[src/rtl/uart_rx_fifo.sv]
// uart_rx_fifo: oversampling UART receiver feeding a small receive FIFO
// with a CPU pop handshake, sticky error flags and a CPU-written LED register.
module uart_rx_fifo #(
  parameter int CLK_DIV    = 16,
  parameter int DATA_BITS  = 8,
  parameter int PARITY     = 0,
  parameter int FIFO_DEPTH = 4,
  parameter int LED_W      = 8
) (
  input  logic                          clk,
  input  logic                          reset,
  input  logic                          uart_in,
  output logic [DATA_BITS-1:0]          uart_to_cpu_buf,
  output logic                          read_int,
  input  logic                          cpu_end_read,
  output logic [$clog2(FIFO_DEPTH):0]   fifo_count,
  output logic                          frame_err,
  output logic                          parity_err,
  output logic                          overrun,
  input  logic                          err_clr,
  input  logic [LED_W-1:0]              leds_array,
  input  logic                          write_leds,
  output logic [LED_W-1:0]              leds
);

  localparam int CW  = $clog2(CLK_DIV);
  localparam int IW  = $clog2(DATA_BITS + 1);
  localparam int AW  = $clog2(FIFO_DEPTH);
  localparam int NW  = AW + 1;
  localparam logic [CW-1:0] HALF_BIT = CW'(CLK_DIV / 2 - 1);
  localparam logic [CW-1:0] FULL_BIT = CW'(CLK_DIV - 1);
  localparam logic [IW-1:0] LAST_IDX = IW'(DATA_BITS - 1);
  localparam logic          ODD_PAR  = (PARITY == 2);

  typedef enum logic [2:0] {S_IDLE, S_START, S_DATA, S_PAR, S_STOP, S_BREAK} state_t;

  logic                 r_rx_meta, r_rx_s, r_rx_prev;
  logic                 r_end_read_d, r_write_leds_d;
  state_t               r_state, w_state_next;
  logic [CW-1:0]        r_cnt, w_cnt_next;
  logic [IW-1:0]        r_idx, w_idx_next;
  logic [DATA_BITS-1:0] r_shift, w_shift_next;
  logic                 r_par_bad, w_par_bad_next;
  logic                 w_push_next, w_set_frame, w_set_par, w_tick;
  logic                 r_push;
  logic [DATA_BITS-1:0] r_push_data;
  logic [DATA_BITS-1:0] r_mem [FIFO_DEPTH];
  logic [AW-1:0]        r_wr_ptr, r_rd_ptr;
  logic [NW-1:0]        r_count;
  logic                 r_read_int;
  logic [DATA_BITS-1:0] r_buf;
  logic                 r_frame_err, r_parity_err, r_overrun;
  logic [LED_W-1:0]     r_leds;
  logic                 w_pop, w_full, w_write, w_drop;

  // Two-flop synchronizer for the serial line, previous-value regs for edge detects
  always_ff @(posedge clk) begin
    if (reset) begin
      r_rx_meta      <= 1'b1;
      r_rx_s         <= 1'b1;
      r_rx_prev      <= 1'b1;
      r_end_read_d   <= 1'b0;
      r_write_leds_d <= 1'b0;
    end else begin
      r_rx_meta      <= uart_in;
      r_rx_s         <= r_rx_meta;
      r_rx_prev      <= r_rx_s;
      r_end_read_d   <= cpu_end_read;
      r_write_leds_d <= write_leds;
    end
  end

  assign w_tick = (r_cnt == '0);

  // Receiver FSM state and datapath registers
  always_ff @(posedge clk) begin
    if (reset) begin
      r_state     <= S_IDLE;
      r_cnt       <= '0;
      r_idx       <= '0;
      r_shift     <= '0;
      r_par_bad   <= 1'b0;
      r_push      <= 1'b0;
      r_push_data <= '0;
    end else begin
      r_state     <= w_state_next;
      r_cnt       <= w_cnt_next;
      r_idx       <= w_idx_next;
      r_shift     <= w_shift_next;
      r_par_bad   <= w_par_bad_next;
      r_push      <= w_push_next;
      r_push_data <= r_shift;
    end
  end

  // Receiver next-state: half-bit wait to mid start, then one sample per bit period
  always_comb begin
    w_state_next   = r_state;
    w_cnt_next     = r_cnt;
    w_idx_next     = r_idx;
    w_shift_next   = r_shift;
    w_par_bad_next = r_par_bad;
    w_push_next    = 1'b0;
    w_set_frame    = 1'b0;
    w_set_par      = 1'b0;
    case (r_state)
      S_IDLE: begin
        if (r_rx_prev && !r_rx_s) begin
          w_state_next   = S_START;
          w_cnt_next     = HALF_BIT;
          w_par_bad_next = 1'b0;
        end
      end
      S_START: begin
        if (!w_tick) begin
          w_cnt_next = r_cnt - CW'(1);
        end else if (r_rx_s) begin
          w_state_next = S_IDLE;
        end else begin
          w_state_next = S_DATA;
          w_cnt_next   = FULL_BIT;
          w_idx_next   = '0;
        end
      end
      S_DATA: begin
        if (!w_tick) begin
          w_cnt_next = r_cnt - CW'(1);
        end else begin
          // LSB arrives first, so shifting right leaves it at bit 0 after the last bit
          w_shift_next = {r_rx_s, r_shift[DATA_BITS-1:1]};
          w_cnt_next   = FULL_BIT;
          w_idx_next   = r_idx + IW'(1);
          if (r_idx == LAST_IDX) begin
            w_state_next = (PARITY != 0) ? S_PAR : S_STOP;
          end
        end
      end
      S_PAR: begin
        if (!w_tick) begin
          w_cnt_next = r_cnt - CW'(1);
        end else begin
          w_cnt_next   = FULL_BIT;
          w_state_next = S_STOP;
          if ((^{r_shift, r_rx_s}) != ODD_PAR) begin
            w_par_bad_next = 1'b1;
            w_set_par      = 1'b1;
          end
        end
      end
      S_STOP: begin
        if (!w_tick) begin
          w_cnt_next = r_cnt - CW'(1);
        end else if (r_rx_s) begin
          w_state_next = S_IDLE;
          w_push_next  = !r_par_bad;
        end else begin
          w_state_next = S_BREAK;
          w_set_frame  = 1'b1;
        end
      end
      S_BREAK: begin
        if (r_rx_s) begin
          w_state_next = S_IDLE;
        end
      end
      default: w_state_next = S_IDLE;
    endcase
  end

  assign w_full  = (r_count == NW'(FIFO_DEPTH));
  assign w_pop   = cpu_end_read && !r_end_read_d && (r_count != '0);
  // A pop in the same cycle frees the slot, so a push at full still lands
  assign w_write = r_push && (!w_full || w_pop);
  assign w_drop  = r_push && w_full && !w_pop;

  // FIFO storage, written without reset so it maps onto RAM
  always_ff @(posedge clk) begin
    if (w_write) begin
      r_mem[r_wr_ptr] <= r_push_data;
    end
  end

  // FIFO pointers, occupancy, registered head/interrupt, sticky flags and LEDs
  always_ff @(posedge clk) begin
    if (reset) begin
      r_wr_ptr     <= '0;
      r_rd_ptr     <= '0;
      r_count      <= '0;
      r_read_int   <= 1'b0;
      r_buf        <= '0;
      r_frame_err  <= 1'b0;
      r_parity_err <= 1'b0;
      r_overrun    <= 1'b0;
      r_leds       <= '0;
    end else begin
      if (w_write) r_wr_ptr <= r_wr_ptr + AW'(1);
      if (w_pop)   r_rd_ptr <= r_rd_ptr + AW'(1);
      case ({w_write, w_pop})
        2'b10:   r_count <= r_count + NW'(1);
        2'b01:   r_count <= r_count - NW'(1);
        default: r_count <= r_count;
      endcase
      r_read_int <= (r_count != '0);
      r_buf      <= (r_count != '0) ? r_mem[r_rd_ptr] : '0;
      r_frame_err  <= w_set_frame || (r_frame_err  && !err_clr);
      r_parity_err <= w_set_par   || (r_parity_err && !err_clr);
      r_overrun    <= w_drop      || (r_overrun    && !err_clr);
      if (write_leds && !r_write_leds_d) r_leds <= leds_array;
    end
  end

  assign uart_to_cpu_buf = r_buf;
  assign read_int        = r_read_int;
  assign fifo_count      = r_count;
  assign frame_err       = r_frame_err;
  assign parity_err      = r_parity_err;
  assign overrun         = r_overrun;
  assign leds            = r_leds;

endmodule

[config.mk]
export PLATFORM = ihp-sg13g2
export DESIGN_NAME = uart_rx_fifo
export DESIGN_NICKNAME = d
export VERILOG_FILES = /design/src/rtl/uart_rx_fifo.sv
export SDC_FILE = /design/constraint.sdc
export NUM_CORES = 1
export LEC_CHECK = 0
export BUFFER_PORTS_ARGS = -buffer_cell sg13g2_buf_4
export CORE_ASPECT_RATIO = 0.9
export CORE_MARGIN = 20
export CORE_UTILIZATION = 50
export CTS_CLUSTER_DIAMETER = 100
export DETAILED_ROUTE_END_ITERATION = 10
export PLACE_DENSITY = 0.73
export SLEW_MARGIN = 20
export SYNTH_ARGS = -nofsm -noshare
export SYNTH_HDL_FRONTEND = slang
export SYNTH_SLANG_ARGS = --single-unit
[constraint.sdc]
create_clock -name clk -period 1.5 [get_ports clk]
set_input_delay 0.075 -clock clk [delete_from_list [all_inputs] [get_ports clk]]
set_output_delay 0.075 -clock clk [all_outputs]
set_load 0.05 [all_outputs]
==> qor.yml <==
outcome: "finished, violations left"
violations: "max-fanout violations"
cp.required_ps: 1710
multiInputGateArea_mm2: 0.00267
fin_area_mm2: 0.00932
synth_top_area_share_pct: 60.8
top_layer: "Metal4"
ff2ff_setup_slack_ps: 150
die_w_um: 169
utilization_pct: 63.9
yosys.area.top_type: "dfrbpq_1"
powerDensity_mw_per_mm2: 558
p_switching_uw: 813
nWellTaps: 0
synth.distinct_cells: 34
seq_area_frac_synth_pct: 60.8
cts_root_buffer: "buf_4"
cts_buffer_depth: 2
path_clk_slew_ps: 40
hp-class: "in -> reg"
first_iter_violations: 108
h-tree-depth: 4
switching_share_pct: 15.6
worst_pin_slew_ps: 642
clock_latency_ps: 330
slew-limit-headroom_pct: 74.4
grt_overflow_total: 0
crit_type: "reg -> reg"
synth_seq_cells: 93
avgRoutedWirePerCell_um: 20.6
p_seq_share_pct: 66.1
max-vdd-ir-drop_mv: 4.77
dpl_cell_area_mm2: 0.00868
tns_ps: 0
comb_power_share_pct: 7.1
final_nets: 531
min_period_ps: 1350
grt_pass1_vias: 2974
grt_first_pass_wirelength_um: 17900
vias_per_cell: 5.41
grt_max_degree: 17
area_delta_synth_final_pct: 24.4
die_area_mm2: 0.0264
fmax_ghz: 0.743
end_kind: "register"
vias: 2802
yosys-top-cells-area: "dfrbpq_1 61%, mux2_1 8.2%, mux4_1 4.1%"
routed_wl_um: 10700
fin_hold_ws_ps: 48.5
start_kind: "register"
max-cap-violations: 0
slew_viol_final: 0
path_max_fanout: 8
final.setup.worst_slack_ps: 155
drive_gt1_share_pct: 12.2
drc: 0
place_congestion: 0.526
wl_metal3_um: 4600
dr.pass1.iters: 5
p_clk_share_pct: 26.8
track_usage_pct: 5.87
start_util_pct: 51.3
setup_violations: 0
cts_setup_buffers: 0
hpwl_um: 7840
cts_tree: "built"
leakage_nw: 391
synthFlopType: "dfrbpq_1"
finClkSkew_ps: 7.02
rows: 30
die_h_um: 156
io_pins: 37
p_int_mw: 4.38
dpl_worst_slack_ps: 107
cts_sinks: 93
yosys-top-cells-count: "93 x dfrbpq_1, 34 x mux2_1, 23 x nand2_1, 20 x a21oi_1, 20 x nand2b_1"
postCtsResizedCells: 0
dr_wl_metal4_um: 139
hold_viol_final: 0
io_buffers: 36
synth_area_mm2: 0.00749
nFillCells: 684
syn_inst: 352
coreArea_mm2: 0.0146
rsz0062_at_grt: "false"
crit_arrival_ps: 1550
yosys_warnings: 1
ant_nets: 0
fanout_violations: 1
diodes: 0
period_share_pct: 89.7
wl_metal2_um: 5920
yosysMostFrequentCell: "dfrbpq_1"
cts_buffers: 17
syn_area_per_cell_um2: 21.3
antenna_found_initial: 0
seq_area_mm2: 0.00456
final cells by class:
type                       count  share of cell area [%]
clock inverter                 3                   0.175
tie                           93                    7.24
clock buffer                  17                    4.21
sequential                    93                    48.9
timing repair buffer          70                    9.68
inverter                      19                    1.11
multi-input combinational    223                    28.7
worst max-delay path, stage by stage, from the launching register on:
cell and delay, ps:
dfrbpq_1 230, nor2_1 90, nand3_1 100, nand4_1 550, mux2_1 260
registers in the layout, indices dropped and copies added (netlist names), 2 cells and up:
register         cells
r_push_data          8
r_rd_ptr             2
uart_to_cpu_buf      8
r_mem               32
r_wr_ptr             2
r_shift              8
r_cnt                4
fifo_count           3
r_idx                4
r_state              3
leds                 8
cells by family (layout without fill, tap and decap cells):
kind of cell | after synthesis | after routing | share of synthesized area, %
flops | 93 | 93 | 60.8
buf+inv | 35 | 109 | 3.37
other cells | 1 | 93 | 0.0969
mux | 42 | 42 | 12.3
xor+xnor | 12 | 12 | 2.33
simple gates | 123 | 123 | 15.1
compound gates | 46 | 46 | 5.91
final timing paths:
path	depth (start not counted)	from	endpoint
max reg2reg	4	fifo_count[0]	r_mem[2][3]
max	4	fifo_count[0]	r_mem[2][3]
min reg2reg	1	r_par_bad	r_push
min	3	reset	r_idx[3]
power groups by stage:
stage                     clock (mW)  sequential [mW]  combinational (mW)
final                           1.39             3.44               0.369
after global routing            1.51             3.44               0.406
after CTS                       1.44             3.43               0.365
after detailed placement           0             3.47               0.341
after global placement             0             3.47               0.337
after floorplan                    0             3.51               0.199
repair_timing:
item / in CTS / in global routing
setup endpoints to repair: 0 / 4
hold buffers: 14 / 0
endpoints found under the hold margin: 13 / 0
metal layers:
| layer | GRT usage, % | vias up |
|---|---|---|
| Metal5 | 0 | - |
| Metal4 | 0 | 0 |
| Metal3 | 9.01 | 42 |
| Metal2 | 15.3 | 1233 |
| Metal1 | - | 1527 |
layout by cell type, fill, tap and decap left out, drive strengths merged:
cell type and count:
xor2 3, and3 2, dlygate4sd3 14, or2 5
and2 10, xnor2 9, buf 73, a221oi 2
nand4 3, and4 1, nand2 24, nand2b 22
or3 1, nor2 19, nand3 5, dfrbpq 93
nor4 4, nand3b 7, inv 22, o21ai 16
a22oi 8, mux2 34, tiehi 93, a21oi 20
nor2b 10, nor3 10, mux4 8
through the flow:
step	power, mW	std cells
final	5.20	518
after global routing	5.36	518
after CTS	5.24	518
after detailed placement	3.81	484
after global placement	3.81	484
after floorplan	3.71	444
Power figures use the tool's default switching activity.
